`config.mk`:
```
export PLATFORM = asap7
export DESIGN_NAME = sensor_avg_bank
export DESIGN_NICKNAME = d
export VERILOG_FILES = /design/src/rtl/sensor_avg_pkg.sv /design/src/rtl/exp_avg_dp.sv /design/src/rtl/sensor_avg_bank.sv
export SDC_FILE = /design/constraint.sdc
export NUM_CORES = 1
export LEC_CHECK = 0
export BUFFER_PORTS_ARGS = -buffer_cell BUFx2_ASAP7_75t_R
export CORE_MARGIN = 1.2
export CORE_UTILIZATION = 60
export CORNER = TC
export DETAILED_ROUTE_END_ITERATION = 12
export PLACE_DENSITY = 0.82
export SYNTH_ARGS = -nofsm -noshare
export SYNTH_HDL_FRONTEND = slang
export SYNTH_SLANG_ARGS = --single-unit
```
`constraint.sdc`:
```
# times in ps, capacitances in fF
create_clock -name clk -period 1507 [get_ports clk]
set_input_delay 75.35 -clock clk [delete_from_list [all_inputs] [get_ports clk]]
set_output_delay 75.35 -clock clk [all_outputs]
set_load 1 [all_outputs]
```
`src/rtl/sensor_avg_pkg.sv`:
```
// Shared constants, types and width helper for the sensor averaging bank.
package sensor_avg_pkg;

  localparam int MAX_SHIFT_DEF = 7;
  localparam int TICK_W_FAST   = 16;
  localparam int TICK_W_SLOW   = 22;

  typedef logic [2:0] shift_t;

  function automatic int acc_w(input int data_w, input int max_shift);
    return data_w + max_shift;
  endfunction

endpackage

```
`src/rtl/exp_avg_dp.sv`:
```
// Shared combinational exponential-average step: seed load or acc - acc>>k + sample.
module exp_avg_dp
  import sensor_avg_pkg::*;
#(
  parameter int DATA_W = 12,
  parameter int ACC_W  = 19
) (
  input  logic [ACC_W-1:0]  acc,
  input  logic [DATA_W-1:0] sample,
  input  shift_t            k,
  input  logic              seed,
  output logic [ACC_W-1:0]  acc_nxt
);

  logic [ACC_W-1:0] sample_ext;

  always_comb begin
    sample_ext = ACC_W'(sample);
    // Seeding preloads the steady-state value so avg equals the sample at once.
    if (seed) begin
      acc_nxt = sample_ext << k;
    end else begin
      acc_nxt = acc - (acc >> k) + sample_ext;
    end
  end

endmodule

```
`src/rtl/sensor_avg_bank.sv`:
```
// Multi-channel exponential averager: per-channel capture/pending, round-robin
// grant into one shared update datapath, optional internal sample timer.
module sensor_avg_bank
  import sensor_avg_pkg::*;
#(
  parameter int                NUM_CH     = 4,
  parameter int                DATA_W     = 12,
  parameter int                MAX_SHIFT  = MAX_SHIFT_DEF,
  parameter logic [NUM_CH-1:0] TIMED_MASK = {{(NUM_CH-1){1'b0}}, 1'b1},
  parameter bit                FAST_SIM   = 1'b1
) (
  input  logic                     clk,
  input  logic                     rst,
  input  logic [NUM_CH*DATA_W-1:0] smpl_in,
  input  logic [NUM_CH-1:0]        smpl_req,
  input  logic [NUM_CH-1:0]        seed,
  input  logic [NUM_CH*3-1:0]      shift,
  input  logic                     ovr_clr,
  output logic [NUM_CH*DATA_W-1:0] avg,
  output logic [NUM_CH-1:0]        avg_vld,
  output logic [NUM_CH-1:0]        overrun,
  output logic                     tick
);

  localparam int     ACC_W  = acc_w(DATA_W, MAX_SHIFT);
  localparam int     TICK_W = FAST_SIM ? TICK_W_FAST : TICK_W_SLOW;
  localparam int     PTR_W  = $clog2(NUM_CH);
  localparam shift_t K_MAX  = (MAX_SHIFT < 7) ? shift_t'(MAX_SHIFT) : 3'd7;

  logic [TICK_W-1:0] tmr;
  logic [ACC_W-1:0]  acc  [NUM_CH];
  logic [DATA_W-1:0] hold [NUM_CH];
  shift_t            k    [NUM_CH];
  logic [NUM_CH-1:0] pending, seed_pend, req_eff, evt, gnt_clr;
  logic [PTR_W-1:0]  ptr, gnt_idx, ptr_nxt;
  logic              gnt_vld;
  logic [ACC_W-1:0]  acc_nxt;

  always_ff @(posedge clk) begin
    if (rst) tmr <= '0;
    else     tmr <= tmr + 1'b1;
  end

  assign tick    = &tmr;
  assign req_eff = (TIMED_MASK & {NUM_CH{tick}}) | (~TIMED_MASK & smpl_req);
  assign evt     = req_eff | seed;

  always_comb begin
    for (int c = 0; c < NUM_CH; c++) begin
      k[c] = (shift[c*3 +: 3] > K_MAX) ? K_MAX : shift[c*3 +: 3];
    end
  end

  // Rotating priority: first pending channel at or after ptr, wrapping around.
  always_comb begin
    gnt_vld = 1'b0;
    gnt_idx = '0;
    for (int i = 0; i < NUM_CH; i++) begin
      int j;
      j = int'(ptr) + i;
      if (j >= NUM_CH) j = j - NUM_CH;
      if (!gnt_vld && pending[j]) begin
        gnt_vld = 1'b1;
        gnt_idx = PTR_W'(j);
      end
    end
  end

  assign gnt_clr = gnt_vld ? (NUM_CH'(1) << gnt_idx) : '0;
  assign ptr_nxt = (int'(gnt_idx) == NUM_CH - 1) ? '0 : gnt_idx + 1'b1;

  exp_avg_dp #(
    .DATA_W (DATA_W),
    .ACC_W  (ACC_W)
  ) u_dp (
    .acc     (acc[gnt_idx]),
    .sample  (hold[gnt_idx]),
    .k       (k[gnt_idx]),
    .seed    (seed_pend[gnt_idx]),
    .acc_nxt (acc_nxt)
  );

  always_ff @(posedge clk) begin
    if (rst) begin
      for (int c = 0; c < NUM_CH; c++) begin
        acc[c]  <= '0;
        hold[c] <= '0;
      end
      pending   <= '0;
      seed_pend <= '0;
      overrun   <= '0;
      avg_vld   <= '0;
      ptr       <= '0;
    end else begin
      avg_vld <= gnt_clr;
      if (gnt_vld) begin
        acc[gnt_idx] <= acc_nxt;
        ptr          <= ptr_nxt;
      end
      // New events win over the grant clear; a refill in the grant cycle is not an overrun.
      pending   <= (pending & ~gnt_clr) | evt;
      seed_pend <= (seed_pend & ~gnt_clr) | seed;
      overrun   <= (overrun & ~{NUM_CH{ovr_clr}}) | (evt & pending & ~gnt_clr);
      for (int c = 0; c < NUM_CH; c++) begin
        if (evt[c]) hold[c] <= smpl_in[c*DATA_W +: DATA_W];
      end
    end
  end

  always_comb begin
    avg = '0;
    for (int c = 0; c < NUM_CH; c++) begin
      avg[c*DATA_W +: DATA_W] = DATA_W'(acc[c] >> k[c]);
    end
  end

endmodule

```
`asap7_excerpts/config.mk`:
```
# Excerpt of asap7/config.mk
# A value set with ?= is a default, which the design's own settings replace.
export DONT_USE_CELLS          = *x1p*_ASAP7* *xp*_ASAP7*
export DONT_USE_CELLS          += SDF* ICG*
export IO_PLACER_H             ?= M4
export IO_PLACER_V             ?= M5
export MIN_ROUTING_LAYER       ?= M2
export MIN_CLK_ROUTING_LAYER   ?= M4
export MAX_ROUTING_LAYER       ?= M7
```
`asap7_excerpts/tech.lef`:
```
# Excerpt of asap7/lef/asap7_tech_1x_201209.lef
LAYER M2
  TYPE ROUTING ;
  DIRECTION HORIZONTAL ;
  WIDTH 0.018 ;
  PITCH 0.045 0.036 ;
END M2
LAYER M3
  TYPE ROUTING ;
  DIRECTION VERTICAL ;
  PITCH 0.036 ;
  WIDTH 0.018 ;
END M3
LAYER M4
  TYPE ROUTING ;
  DIRECTION HORIZONTAL ;
  PITCH 0.048 ;
  WIDTH 0.024 ;
END M4
LAYER M5
  TYPE ROUTING ;
  DIRECTION VERTICAL ;
  PITCH 0.048 ;
  WIDTH 0.024 ;
END M5
LAYER M6
  TYPE ROUTING ;
  DIRECTION HORIZONTAL ;
  PITCH 0.064 ;
  WIDTH 0.032 ;
END M6
LAYER M7
  TYPE ROUTING ;
  DIRECTION VERTICAL ;
  PITCH 0.064 ;
  WIDTH 0.032 ;
  TYPE ROUTING ;
  DIRECTION VERTICAL ;
END M7
# Excerpt of asap7/lef/asap7sc7p5t_28_R_1x_220121a.lef
SITE asap7sc7p5t
  CLASS CORE ;
  SIZE 0.054 BY 0.270 ;
END asap7sc7p5t
```
`asap7_excerpts/setRC.tcl`:
```
# Excerpt of asap7/setRC.tcl
# kohm/um and fF/um, for estimates until the routed wires are extracted.
set_layer_rc -layer M2 -resistance 4.62311E-02 -capacitance 1.84542E-01
set_layer_rc -layer M3 -resistance 3.63251E-02 -capacitance 1.53955E-01
set_layer_rc -layer M4 -resistance 2.03083E-02 -capacitance 1.89434E-01
set_layer_rc -layer M5 -resistance 1.93005E-02 -capacitance 1.71593E-01
set_layer_rc -layer M6 -resistance 1.18619E-02 -capacitance 1.76146E-01
set_layer_rc -layer M7 -resistance 1.25311E-02 -capacitance 1.47030E-01
set_wire_rc -signal -resistance 3.23151E-02 -capacitance 1.73323E-01
set_wire_rc -clock -resistance 5.13971E-02 -capacitance 1.44549E-01
```
`asap7_excerpts/cells.lib`:
```
/* Parts of the Liberty data used for synthesis and timing (excerpt, values as in the source).
   Cells: for some kinds of gate, the type with the most instances after synthesis (run 1). Some
   cells of the worst setup path after synthesis (run 1) are included. Delay tables are given for
   some arcs of that path, cut to the rows and columns near its slews and loads. The other tables
   are samples, cut to their first index points. All files have the units and conditions of the
   first. Other cells, attributes and tables are omitted. */
/* asap7/lib/NLDM/asap7sc7p5t_AO_RVT_TT_nldm_211120.lib.gz */
library (asap7sc7p5t_AO_RVT_TT_nldm_211120) {
  delay_model : table_lookup;
  capacitive_load_unit (1,ff);
  leakage_power_unit : "1pW";
  time_unit : "1ps";
  voltage_unit : "1V";
  input_threshold_pct_fall : 50;
  input_threshold_pct_rise : 50;
  nom_temperature : 25;
  nom_voltage : 0.7;
  output_threshold_pct_fall : 50;
  output_threshold_pct_rise : 50;
  slew_lower_threshold_pct_fall : 10;
  slew_lower_threshold_pct_rise : 10;
  slew_upper_threshold_pct_fall : 90;
  slew_upper_threshold_pct_rise : 90;
  operating_conditions (PVT_0P7V_25C) {
    process : 1;
    temperature : 25;
    voltage : 0.7;
  }
  lu_table_template (delay_template_7x7_x1) {
    variable_1 : input_net_transition;
    variable_2 : total_output_net_capacitance;
  }
  cell (AO21x1_ASAP7_75t_R) {
    area : 0.08748;
    leakage_power () {
      value : 121.333;
    }
    pin (Y) {
      direction : output;
      function : "(A1 * A2) + (B)";
      timing () {
        related_pin : "A1";
        timing_sense : positive_unate;
        timing_type : combinational;
        cell_fall (delay_template_7x7_x1) {
          index_1 ("10, 20");
          index_2 ("0.72, 1.44");
          values ( \
            "21.1685, 24.2102", \
            "24.4273, 27.4572" \
          );
        }
      }
    }
    pin (A1) {
      direction : input;
      capacitance : 0.556025;
    }
    pin (A2) {
      direction : input;
      capacitance : 0.57002;
    }
    pin (B) {
      direction : input;
      capacitance : 0.570737;
    }
  }
}
/* asap7/lib/NLDM/asap7sc7p5t_INVBUF_RVT_TT_nldm_220122.lib.gz */
library (asap7sc7p5t_INVBUF_RVT_TT_nldm_211120) {
  lu_table_template (delay_template_7x7_x1) {
    variable_1 : input_net_transition;
    variable_2 : total_output_net_capacitance;
  }
  cell (BUFx2_ASAP7_75t_R) {
    area : 0.0729;
    pin (Y) {
      direction : output;
      function : "A";
      timing () {
        related_pin : "A";
        timing_sense : positive_unate;
        timing_type : combinational;
        cell_rise (delay_template_7x7_x1) {
          index_1 ("20, 40, 80");
          index_2 ("2.88, 5.76, 11.52");
          values ( \
            "25.515, 31.5351, 43.0399", \
            "31.04, 37.1229, 48.6769", \
            "38.488, 44.615, 56.2311" \
          );
        }
      }
    }
    pin (A) {
      direction : input;
      capacitance : 0.534279;
    }
  }
  cell (INVx1_ASAP7_75t_R) {
    area : 0.04374;
    pin (Y) {
      direction : output;
      function : "!A";
      timing () {
        related_pin : "A";
        timing_sense : negative_unate;
        timing_type : combinational;
        cell_fall (delay_template_7x7_x1) {
          index_1 ("40, 80");
          index_2 ("1.44, 2.88");
          values ( \
            "17.8226, 24.5832", \
            "23.7179, 33.1966" \
          );
        }
      }
    }
    pin (A) {
      direction : input;
      capacitance : 0.619928;
    }
  }
}
/* asap7/lib/NLDM/asap7sc7p5t_OA_RVT_TT_nldm_211120.lib.gz */
library (asap7sc7p5t_OA_RVT_TT_nldm_211120) {
  lu_table_template (delay_template_7x7_x1) {
    variable_1 : input_net_transition;
    variable_2 : total_output_net_capacitance;
  }
  power_lut_template (power_template_7x7_x1) {
    variable_1 : input_transition_time;
    variable_2 : total_output_net_capacitance;
  }
  cell (OA211x2_ASAP7_75t_R) {
    area : 0.11664;
    leakage_power () {
      value : 158.446;
    }
    pin (Y) {
      direction : output;
      function : "(A1 * B * C) + (A2 * B * C)";
      timing () {
        related_pin : "A2";
        timing_sense : positive_unate;
        timing_type : combinational;
        cell_fall (delay_template_7x7_x1) {
          index_1 ("5, 10");
          index_2 ("1.44, 2.88");
          values ( \
            "31.5578, 35.5282", \
            "32.887, 36.8456" \
          );
        }
      }
      internal_power () {
        related_pin : "C";
        when : "(!A1 * A2 * B)";
        rise_power (power_template_7x7_x1) {
          index_1 ("5, 10");
          index_2 ("1.44, 2.88");
          values ( \
            "0.182451, 0.188444", \
            "0.18054, 0.186668" \
          );
        }
      }
    }
    pin (A1) {
      direction : input;
      capacitance : 0.488092;
    }
    pin (A2) {
      direction : input;
      capacitance : 0.516908;
    }
    pin (B) {
      direction : input;
      capacitance : 0.393812;
    }
    pin (C) {
      direction : input;
      capacitance : 0.404454;
    }
  }
}
/* asap7/lib/NLDM/asap7sc7p5t_SEQ_RVT_TT_nldm_220123.lib */
library (asap7sc7p5t_SEQ_RVT_TT_nldm_220123) {
  power_lut_template (passive_power_template_7x1) {
    variable_1 : input_transition_time;
  }
  cell (DFFHQNx1_ASAP7_75t_R) {
    area : 0.2916;
    leakage_power () {
      value : 229.737;
    }
    pin (QN) {
      direction : output;
      function : "IQN";
    }
    pin (CLK) {
      direction : input;
      capacitance : 0.474736;
      internal_power () {
        when : "(!D * !QN)";
        fall_power (passive_power_template_7x1) {
          index_1 ("5, 10");
          values ( \
            "0.573837, 0.570405" \
          );
        }
      }
    }
    pin (D) {
      direction : input;
      capacitance : 0.558822;
    }
    ff (IQN,IQNN) {
      clocked_on : "CLK";
      next_state : "!D";
    }
  }
}
/* asap7/lib/NLDM/asap7sc7p5t_SIMPLE_RVT_TT_nldm_211120.lib.gz */
library (asap7sc7p5t_SIMPLE_RVT_TT_nldm_211120) {
  cell (NAND2x1_ASAP7_75t_R) {
    area : 0.08748;
    leakage_power () {
      value : 91.2355;
    }
    pin (Y) {
      direction : output;
      function : "(!A) + (!B)";
    }
    pin (A) {
      direction : input;
      capacitance : 0.990183;
    }
    pin (B) {
      direction : input;
      capacitance : 0.990331;
    }
  }
}
```
# Use of the excerpt's cells after synthesis (run 1)
[synth_cell_usage] cell="OA211x2" n=180 total_area_um2=20.995
[synth_cell_usage] cell="NAND2x1" n=159 total_area_um2=13.909
[synth_cell_usage] cell="DFFHQNx1" n=158 total_area_um2=46.073
[synth_cell_usage] cell="AO21x1" n=155 total_area_um2=13.559
[synth_cell_usage] cell="INVx1" n=140 total_area_um2=6.124
[synth_cell_usage] cell="BUFx2" n=130 total_area_um2=9.477
[synth_cell_usage] cell="other types (37)" n=702 total_area_um2=82.246
[synth_cell_usage] cell="total" n=1624 total_area_um2=192.383

# Worst setup path after synthesis (run 1), arc by arc
# Ideal clock, no wire load.
[synth_launch] kind="flip-flop to flip-flop" launch_clock_arrival_ps=0.0
[synth_arcs] cell="DFFHQNx1" pins="CLK->QN" edges="rise->rise" input_slew_ps=0.0 load_cap_fF=3.80 cell_delay_ps=62.2
[synth_arcs] cell="INVx1" pins="A->Y" edges="rise->fall" input_slew_ps=44.7 load_cap_fF=1.45 cell_delay_ps=18.6
[synth_arcs] cell="AO22x1" pins="B2->Y" edges="fall->fall" input_slew_ps=20.4 load_cap_fF=0.53 cell_delay_ps=27.8
[synth_arcs] cell="BUFx2" pins="A->Y" edges="fall->fall" input_slew_ps=10.2 load_cap_fF=5.09 cell_delay_ps=27.4
[synth_arcs] cell="OAI21x1" pins="A1->Y" edges="fall->rise" input_slew_ps=21.5 load_cap_fF=6.79 cell_delay_ps=39.4
[synth_arcs] cell="BUFx3" pins="A->Y" edges="rise->rise" input_slew_ps=67.3 load_cap_fF=7.13 cell_delay_ps=39.1
[synth_arcs] cell="BUFx3" pins="A->Y" edges="rise->rise" input_slew_ps=26.3 load_cap_fF=7.75 cell_delay_ps=31.4
[synth_arcs] cell="BUFx2" pins="A->Y" edges="rise->rise" input_slew_ps=26.9 load_cap_fF=6.16 cell_delay_ps=34.3
[synth_arcs] cell="BUFx2" pins="A->Y" edges="rise->rise" input_slew_ps=30.8 load_cap_fF=4.71 cell_delay_ps=32.4
[synth_arcs] cell="BUFx2" pins="A->Y" edges="rise->rise" input_slew_ps=24.8 load_cap_fF=7.58 cell_delay_ps=36.5
[synth_arcs] cell="NAND2x1" pins="B->Y" edges="rise->fall" input_slew_ps=36.9 load_cap_fF=0.40 cell_delay_ps=10.8
[synth_arcs] cell="OA211x2" pins="C->Y" edges="fall->fall" input_slew_ps=12.2 load_cap_fF=1.13 cell_delay_ps=38.5
[synth_arcs] cell="[7 not listed]"
[synth_arcs] cell="AO221x1" pins="B1->Y" edges="fall->fall" input_slew_ps=14.2 load_cap_fF=1.02 cell_delay_ps=30.7
[synth_arcs] cell="AO21x1" pins="A1->Y" edges="fall->fall" input_slew_ps=14.7 load_cap_fF=0.96 cell_delay_ps=23.7
[synth_arcs] cell="MAJx2" pins="C->Y" edges="fall->fall" input_slew_ps=11.5 load_cap_fF=1.79 cell_delay_ps=30.0
[synth_arcs] cell="MAJx2" pins="C->Y" edges="fall->fall" input_slew_ps=14.3 load_cap_fF=0.96 cell_delay_ps=28.8
[synth_arcs] cell="MAJx2" pins="C->Y" edges="fall->fall" input_slew_ps=12.2 load_cap_fF=2.88 cell_delay_ps=32.9
[synth_arcs] cell="OA21x2" pins="B->Y" edges="fall->fall" input_slew_ps=17.8 load_cap_fF=0.52 cell_delay_ps=19.6
[synth_arcs] cell="OA211x2" pins="A2->Y" edges="fall->fall" input_slew_ps=8.3 load_cap_fF=0.96 cell_delay_ps=31.1
[synth_arcs] cell="AOI211x1" pins="C->Y" edges="fall->rise" input_slew_ps=14.0 load_cap_fF=2.05 cell_delay_ps=22.5
[synth_arcs] cell="OA22x2" pins="A1->Y" edges="rise->rise" input_slew_ps=36.0 load_cap_fF=1.38 cell_delay_ps=31.4
[synth_arcs] cell="XNOR2x2" pins="B->Y" edges="rise->fall" input_slew_ps=12.4 load_cap_fF=0.58 cell_delay_ps=34.1
[synth_arcs] cell="OA21x2" pins="A2->Y" edges="fall->fall" input_slew_ps=9.1 load_cap_fF=4.29 cell_delay_ps=31.1
[synth_arcs] cell="OAI22x1" pins="B2->Y" edges="fall->rise" input_slew_ps=20.8 load_cap_fF=0.56 cell_delay_ps=16.5
[synth_path_end] t_arrival_ps=1012.6 required_ps=1486.9 slack_ps=474.3

==> results_dict.tcl, run 1 <==
set metrics [dict create \
    timing_max_transition_violations_final 0 \
    dpl.hpwl_mm 3.42 \
    timing.critical_path.fanout_max 42 \
    critical_path.slowest_cell "FAx1" \
    post_synth_num_cell_types 43 \
    detail_route.first_pass.iterations 4 \
    layout-drive-gt1-share 0.456 \
    number_of_global_route_vias_before_repair 13600 \
    wl_m3_mm 2.30 \
    ioPinCount 128 \
    synth-async-reset-ratio 0 \
    worstSetupEndpointType "register" \
    synthesis.nets 1707 \
    critPathRequiredTime_ps 1574 \
    critPathTopFamily "compound AO/OA/AOI/OAI gates" \
    hold_violations 0 \
    worstSetupPathType "reg2reg" \
    final.min_clock_period_ps 1187 \
    detail_route.wirelength.m2_mm 1.55 \
    grt_usage 0.131 \
    cts_made_buffers 17 \
    core_box_area_sq_um 313 \
    top_signal_layer_used "M5" \
    layout.cells.most_common_list "180 x OA211x2, 159 x NAND2x1, 158 x DFFHQNx1" \
    design.die.area_sq_um 412 \
    postSynthAreaPerCell_sq_um 0.118 \
    maxSlewHeadroom 0.350 \
    mostFrequentLayoutCell "OA211x2" \
    worst_path_most_repeated_cell "MAJx2" \
    grt_setup_unrepaired "false" \
    finalCritPeriodShare 0.788 \
    cts_tree "built" \
    postSynthCellCount 1624 \
    die_h_um 20.3 \
    cp.buffers_inverters 4 \
    grt_first_pass_wirelength_mm 7.02 \
    synth_top_area_frac 0.239 \
    tightestPinTransition_ps 208 \
    drv_cap 0 \
    avgViaCountPerCell 8.49 \
    finalClockSkew_ps 10.5 \
    clock_tree.buffer_depth 2 \
    globalRouteOverflowTotal 0 \
    ys_seq_area_frac 0.239 \
    slowest_delay_ps 86 \
    yosys.area.top_type "DFFHQNx1" \
    fillers 1653 \
    effective_utilization_at_floorplan 0.615 \
    post-route-drc-count 0 \
    numPortBuffers 126 \
    netlist_top_cells_area "DFFHQNx1 24%, OA211x2 11%, NAND2x1 7.2%" \
    die_width_um 20.3 \
    post_cts_resized 0 \
    layout.nets 1725 \
    core.rowCount 65 \
    globalplace.congestion 0.600 \
    grt_max_degree 67 \
    totalWireLength_mm 4.58 \
    hp-class "in2reg" \
    postRouteAntennaNets 0 \
    worst_setup_hold_path_clk_slew_ps 23 \
    regArea_sq_um 46.1 \
    netlist_area_sq_um 192 \
    setup_viol_count_final 0 \
    worstPathArrival_ps 1254 \
    wl_per_cell_um 2.56 \
    m4RoutedLength_um 600 \
    layout_overhead_on_the_synthesized_area_pct 5.62 \
    ys_seq_elements 158 \
    tns_ps 0 \
    dr_total_vias 15100 \
    yosys_warnings 1 \
    insertedDiodeCount 0 \
    ys_dominant_reg_cell "DFFHQNx1" \
    multi_input_comb_area_sq_um 130 \
    tritoncts_num_sinks 158 \
    detailedRoute.firstIterationViolations 455 \
    crit_path_start_kind "register" \
    clkLatencyLatePin_ps 92 \
    outcome "finished, final reports clean" \
    cts_htree_levels 4 \
    fmax_mhz 842 \
    cts-root-buf "BUFx4" \
]
[stage by stage]
stage / util / instances / instance area (sq um) / hold slack [ps] / setup slack [ps]
3_3_place_gp: 0.626 / 1751 / 196 / 51.7 / 369
2_1_floorplan: - / 1624 / 192 / 50.2 / 474
6_report: 0.650 / 1785 / 203 / 1.01 / 320
3_5_place_dp: 0.626 / 1751 / 196 / 52.6 / 354
4_1_cts: 0.649 / 1783 / 203 / 5.04 / 339
5_1_grt: 0.650 / 1785 / 203 / 0.191 / 292
[layout make-up]
class / instances / share of cell area
multi-input cells: 1186 / 0.638
flip-flops and latches: 158 / 0.227
repair buffers: 139 / 0.0507
inverters: 140 / 0.0302
clock inverters: 15 / 0.0194
well taps: 130 / 0.0187
clock buffers: 17 / 0.0166
[cell families after synthesis]
logic type / share of synthesized area
xor+xnor: 0.0351
compound gates: 0.409
simple gates: 0.209
buf+inv: 0.0870
fa+ha+maj: 0.0209
flops: 0.239
[state kept, by name, summed over array words and instances, names as in the netlist]
signal,flops
hold,48
overrun,4
acc,76
tmr,16
ptr,2
pending,4
seed_pend,4
avg_vld,4
[routing by layer]
metal / GRT usage / vias to the layer above
M7: 0 / -
M6: 0 / 0
M5: 0.0281 / 0
M4: 0.0409 / 118
M3: 0.276 / 1105
M2: 0.291 / 8167
M1: - / 5759
[cell usage after synthesis (35+ instances only)]
library cell and count:
OA211x2 180, NAND2x1 159, DFFHQNx1 158, AO21x1 155, INVx1 140, AND2x2 134, BUFx2 130, OA21x2 119
AO22x1 45, OR2x2 43, NOR2x1 40, OR3x1 35
[timing repair]
action	4_1_cts	5_1_grt
hold endpoints to repair	0	2
setup buffers	0	0
hold buffers	0	2
[worst paths after layout]
kind	startpoint	to	slack, ps	cells after the start
max	pending[1]	acc[3][16]	320	28
max reg2reg	pending[1]	acc[3][16]	320	28
min	smpl_in[43]	hold[3][7]	1	2
min reg2reg	overrun[0]	overrun[0]	52	1
Power of run 1 is left out: the tool's default activity adds up to more than one toggle a clock period on the data nets, which glitch-free logic cannot reach.
==> run 2: changes to the inputs <==
Settings changed: ABC_AREA set to 1.
Clock period 1507 ps to 1165 ps, I/O delays scaled along.
==> run 2 against run 1 <==
  * Fmax grew 7.6%
  * Via count grew 4.1%
  * First-iteration DRC count shrank 23%
  * Sequential share of layout area shrank 0.99 points
  * Flip-flop and latch count is the same
  * Largest cell class unchanged
  * Synthesized cell count grew 7.0%
==> results_dict.tcl, run 2 <==
set metrics [dict create \
    outcome "finished, final reports clean" \
    ys_seq_elements 158 \
    setup_viol_count_final 0 \
    layout_overhead_on_the_synthesized_area_pct 8.71 \
    layout-drive-gt1-share 0.258 \
    drv_cap 0 \
    wl_per_cell_um 2.33 \
    finalClockSkew_ps 9.27 \
    grt_first_pass_wirelength_mm 7.22 \
    final.min_clock_period_ps 1103 \
    hold_violations 0 \
    core.rowCount 66 \
    critical_path.slowest_cell "DFFHQNx1" \
    maxSlewHeadroom 0.404 \
    synth_top_area_frac 0.236 \
    netlist_top_cells_area "DFFHQNx1 24%, AO21x1 8.9%, AOI21x1 8.3%" \
    largest_register_ffs 76 \
    synth-async-reset-ratio 0 \
    rr_endpoint "acc[3][16]" \
    multi_input_comb_area_sq_um 130 \
    die_width_um 20.4 \
    post-route-drc-count 0 \
    tightestPinTransition_ps 191 \
    post_cts_resized 0 \
    globalRouteOverflowTotal 0 \
    grt_usage 0.133 \
    fillers 1623 \
    biggest_register "acc" \
    worstSetupEndpointType "register" \
    timing.hold.ws_ps 4.15 \
    hold_path.startpoint "smpl_in[18]" \
    post-place-cells 1911 \
    regArea_sq_um 46.1 \
    layout.nets 1933 \
    cts_htree_levels 4 \
    cts_tree "built" \
    clock_tree.buffer_depth 2 \
    postSynthAreaPerCell_sq_um 0.112 \
    worstSetupPathType "reg2reg" \
    design.die.area_sq_um 418 \
    timing_max_transition_violations_final 0 \
    ys_dominant_reg_cell "DFFHQNx1" \
    worstReg2RegStart "ptr[0]" \
    yosys.area.top_type "DFFHQNx1" \
    worst_setup_hold_path_clk_slew_ps 22 \
    critPathRequiredTime_ps 1230 \
    min_to "hold[1][6]" \
    detailedRoute.firstIterationViolations 349 \
    cts_hold_buffers 52 \
    postRouteAntennaNets 0 \
    largestRegisters "acc (76), hold (48), tmr (16)" \
    clkLatencyLatePin_ps 89 \
    detail_route.first_pass.iterations 4 \
    worst-r2r-setup-slack_ps 62 \
    core_box_area_sq_um 320 \
    mostFrequentLayoutCell "INVx1" \
    holdPathStages 3 \
    grt_setup_unrepaired "false" \
    fmax_mhz 907 \
    dr_total_vias 15800 \
    avgViaCountPerCell 7.90 \
    synthesis.nets 1821 \
    finalCritPeriodShare 0.947 \
    cts_made_buffers 17 \
    synth.top_cells.by_count "230 x INVx1, 198 x AO21x1, 166 x NOR2x1" \
    post_cts.repair.setup_buffers 0 \
    totalWireLength_mm 4.65 \
    netlist_area_sq_um 195 \
    yosysMostFrequentCell "INVx1" \
    worst_path_most_repeated_cell "NAND2x1" \
    ioPinCount 128 \
    globalplace.congestion 0.602 \
    effective_utilization_at_floorplan 0.610 \
    hp-class "in2reg" \
    tns_ps 0 \
    ys_seq_area_frac 0.236 \
    die_h_um 20.4 \
    timing.reg2reg.worst_path_depth 35 \
    yosys_warnings 1 \
    slowest_delay_ps 125 \
    number_of_global_route_vias_before_repair 14300 \
    insertedDiodeCount 0 \
    post_synth_num_cell_types 38 \
    timing.critical_path.fanout_max 16 \
    grt_max_degree 31 \
    layout.cells.most_common_list "230 x INVx1, 198 x AO21x1, 179 x BUFx2" \
    postSynthCellCount 1738 \
    worstPathArrival_ps 1168 \
    cts-root-buf "BUFx4" \
    fin_cells 1995 \
    stdcell_area_sq_um 212 \
    numPortBuffers 126 \
    dpl.hpwl_mm 3.56 \
    tritoncts_num_sinks 158 \
    postPlaceCellArea_sq_um 202 \
    crit_path_start_kind "register" \
]
-- run 2: cell families after synthesis --
family | count (synthesis) | synth area share
flip-flops | 158 | 0.236
XOR/XNOR | 21 | 0.0173
adder cells (fa/ha/maj) | 12 | 0.0125
AO/OA/AOI/OAI | 681 | 0.391
AND/OR/NAND/NOR | 520 | 0.245
buffers and inverters | 346 | 0.0982
-- run 2: critical path, delay by kind of cell, from the launching register on --
kind / cells / cell delay (ps)
DFF: 1 / 125
and+or+nand+nor: 13 / 319
AOI/OAI and AO/OA: 15 / 335
xor gates and xnor gates: 1 / 38
buffers and inverters: 4 / 130
adders and majority gates: 2 / 117
-- run 2: area by class of cell --
class | instances | area share
well taps | 132 | 0.0181
clock buffers | 21 | 0.0213
clock inverters | 11 | 0.0101
inverters | 237 | 0.0495
repair buffers | 202 | 0.0715
multi-input cells | 1234 | 0.613
flip-flops and latches | 158 | 0.217
-- run 2: stage by stage --
stage	util	setup slack (ps)
after detailed placement	0.630	95.0
final	0.663	62.1
after floorplan	-	159
after global placement	0.630	113
after CTS	0.663	72.8
after global routing	0.663	23.9
-- run 2: worst max-delay path by stage --
| stage | endpoint | start | cells past startpoint | slack (ps) |
|---|---|---|---|---|
| floorplan | acc[0][16] | pending[2] | 38 | 159 |
| detailed placement | acc[0][16] | ptr[0] | 36 | 95 |
| CTS | acc[3][16] | ptr[0] | 36 | 73 |
| global route | acc[0][16] | ptr[0] | 35 | 24 |
| finish | acc[3][16] | ptr[0] | 35 | 62 |
| global placement | acc[0][16] | ptr[0] | 36 | 113 |
-- run 2: metal layers --
metal  wire [um]  vias up  GRT usage
M5            79        0     0.0164
M1             -     6048          -
M2          1570     8424      0.301
M6             0        0          0
M3          2370     1199      0.285
M4           625       96     0.0357
M7             0        -          0
Power of run 2 is left out for the same reason.
==> run 3: changes to the inputs <==
==> constraint.sdc (replaced) <==
# times in ps, capacitances in fF
create_clock -name clk -period 1165 [get_ports clk]
set_input_delay 174.75 -clock clk [delete_from_list [all_inputs] [get_ports clk]]
set_output_delay 174.75 -clock clk [all_outputs]
set_load 1 [all_outputs]
==> run 3 against run 2 <==
  * Non-clock buffer count shrank 52
  * Utilization shrank 1.3 points
  * Flip-flop and latch count is the same
  * Largest cell class unchanged
  * Hold slack gained 53 ps
  * Worst setup slack gained 38 ps
  * Clock skew shrank 0.83 ps
  * Final cell count shrank 2.6%
==> results_dict.tcl, run 3 (synthesis gave the netlist of run 2 again) <==
set metrics [dict create \
    post-route-drc-count 0 \
    clkLatencyLatePin_ps 88 \
    worstSetupStartpoint "ptr[0]" \
    cts_hold_buffers 0 \
    clock_tree.buffer_depth 2 \
    layout.nets 1881 \
    critPathRequiredTime_ps 1230 \
    dr_total_vias 15300 \
    cts_made_buffers 17 \
    slowest_delay_ps 65 \
    worst_setup_hold_path_clk_slew_ps 19 \
    globalRouteOverflowTotal 0 \
    outcome "finished, final reports clean" \
    timing.critical_path.fanout_max 30 \
    worstSetupEndpointType "register" \
    layout.cells.most_common_list "230 x INVx1, 198 x AO21x1, 166 x NOR2x1" \
    fmax_mhz 939 \
    totalWireLength_mm 4.47 \
    number_of_global_route_vias_before_repair 13700 \
    mostFrequentLayoutCell "INVx1" \
    grt_usage 0.128 \
    critical_path.slowest_cell "FAx1" \
    dpl.hpwl_mm 3.54 \
    grt_first_pass_wirelength_mm 6.98 \
    final.min_clock_period_ps 1065 \
    detailedRoute.firstIterationViolations 327 \
    timing_max_transition_violations_final 0 \
    post_cts.repair.setup_buffers 0 \
    core_box_area_sq_um 320 \
    avgViaCountPerCell 7.88 \
    die_width_um 20.4 \
    setup_viol_count_final 0 \
    cts-root-buf "BUFx4" \
    die_h_um 20.4 \
    ioPinCount 128 \
    worstReg2RegStart "ptr[0]" \
    grt_setup_unrepaired "false" \
    finalClockSkew_ps 8.44 \
    post-place-cells 1911 \
    insertedDiodeCount 0 \
    postRouteAntennaNets 0 \
    fin_cells 1943 \
    tritoncts_num_sinks 158 \
    grt_max_degree 35 \
    hold_path.startpoint "acc[0][16]" \
    crit_path_start_kind "register" \
    cts_htree_levels 4 \
    drv_cap 0 \
    hp-class "reg2reg" \
    worst_path_most_repeated_cell "NAND2x1" \
    numPortBuffers 126 \
    finalCritPeriodShare 0.915 \
    largestRegisters "acc (76), hold (48), tmr (16)" \
    worstPathArrival_ps 1130 \
    tightestPinTransition_ps 179 \
    globalplace.congestion 0.601 \
    layout_overhead_on_the_synthesized_area_pct 6.64 \
    design.die.area_sq_um 418 \
    wl_per_cell_um 2.30 \
    tns_ps 0 \
    layout-drive-gt1-share 0.236 \
    hold_violations 0 \
    biggest_register "acc" \
    core.rowCount 66 \
    worstSetupPathType "reg2reg" \
    largest_register_ffs 76 \
    effective_utilization_at_floorplan 0.610 \
    cts_tree "built" \
    post_cts_resized 0 \
    detail_route.first_pass.iterations 4 \
    maxSlewHeadroom 0.442 \
]
-- run 3: cell count changes in the layout (fill, tap and decap cells not counted), sizes merged --
| cell | before | now |
|---|---|---|
| CKINVDC | 4 | 3 |
| BUF | 223 | 170 |
| INV | 244 | 246 |
-- run 3: path summary, 6_finish.rpt --
path	to	slack, ps	depth (start not counted)
worst min register to register	acc[0][16]	57	1
worst max register to register	acc[1][16]	100	37
worst min-delay path	acc[0][16]	57	1
worst max-delay path	acc[1][16]	100	37
-- run 3: final cells by class --
cell class	instances	area [sq um]
timing repair buffer	150	11.5
multi-input combinational	1234	130
tap	132	3.85
fill	1652	112
inverter	237	10.5
sequential	158	46.1
clock inverter	12	2.22
clock buffer	20	4.13
-- run 3: per-stage QoR --
stage | util | hold WS (ps) | cell area, sq um | setup WS (ps)
finish | 0.650 | 57.4 | 208 | 99.6
global route | 0.650 | 58.3 | 208 | 62.0
CTS | 0.650 | 57.2 | 208 | 111
detailed placement | 0.631 | 56.9 | 202 | 127
global placement | 0.631 | 56.5 | 202 | 143
floorplan | - | 54.7 | 195 | 159
-- run 3: metal layers --
layer	vias to the layer above	track usage	wire, um
M1	5942	-	-
M2	8210	0.302	1570
M3	1084	0.268	2220
M4	70	0.0334	615
M5	0	0.0142	62
M6	0	0	0
M7	-	0	0
-- run 3: worst max-delay path, delay by kind of cell, from the launching register on --
family                     cells  cell delay [ps]
DFF                            1               51
and+or+nand+nor               14              314
xor gates and xnor gates       1               38
adders and majority gates      1               65
AOI/OAI and AO/OA             13              286
buffers and inverters          8              266
Power of run 3 is left out for the same reason.
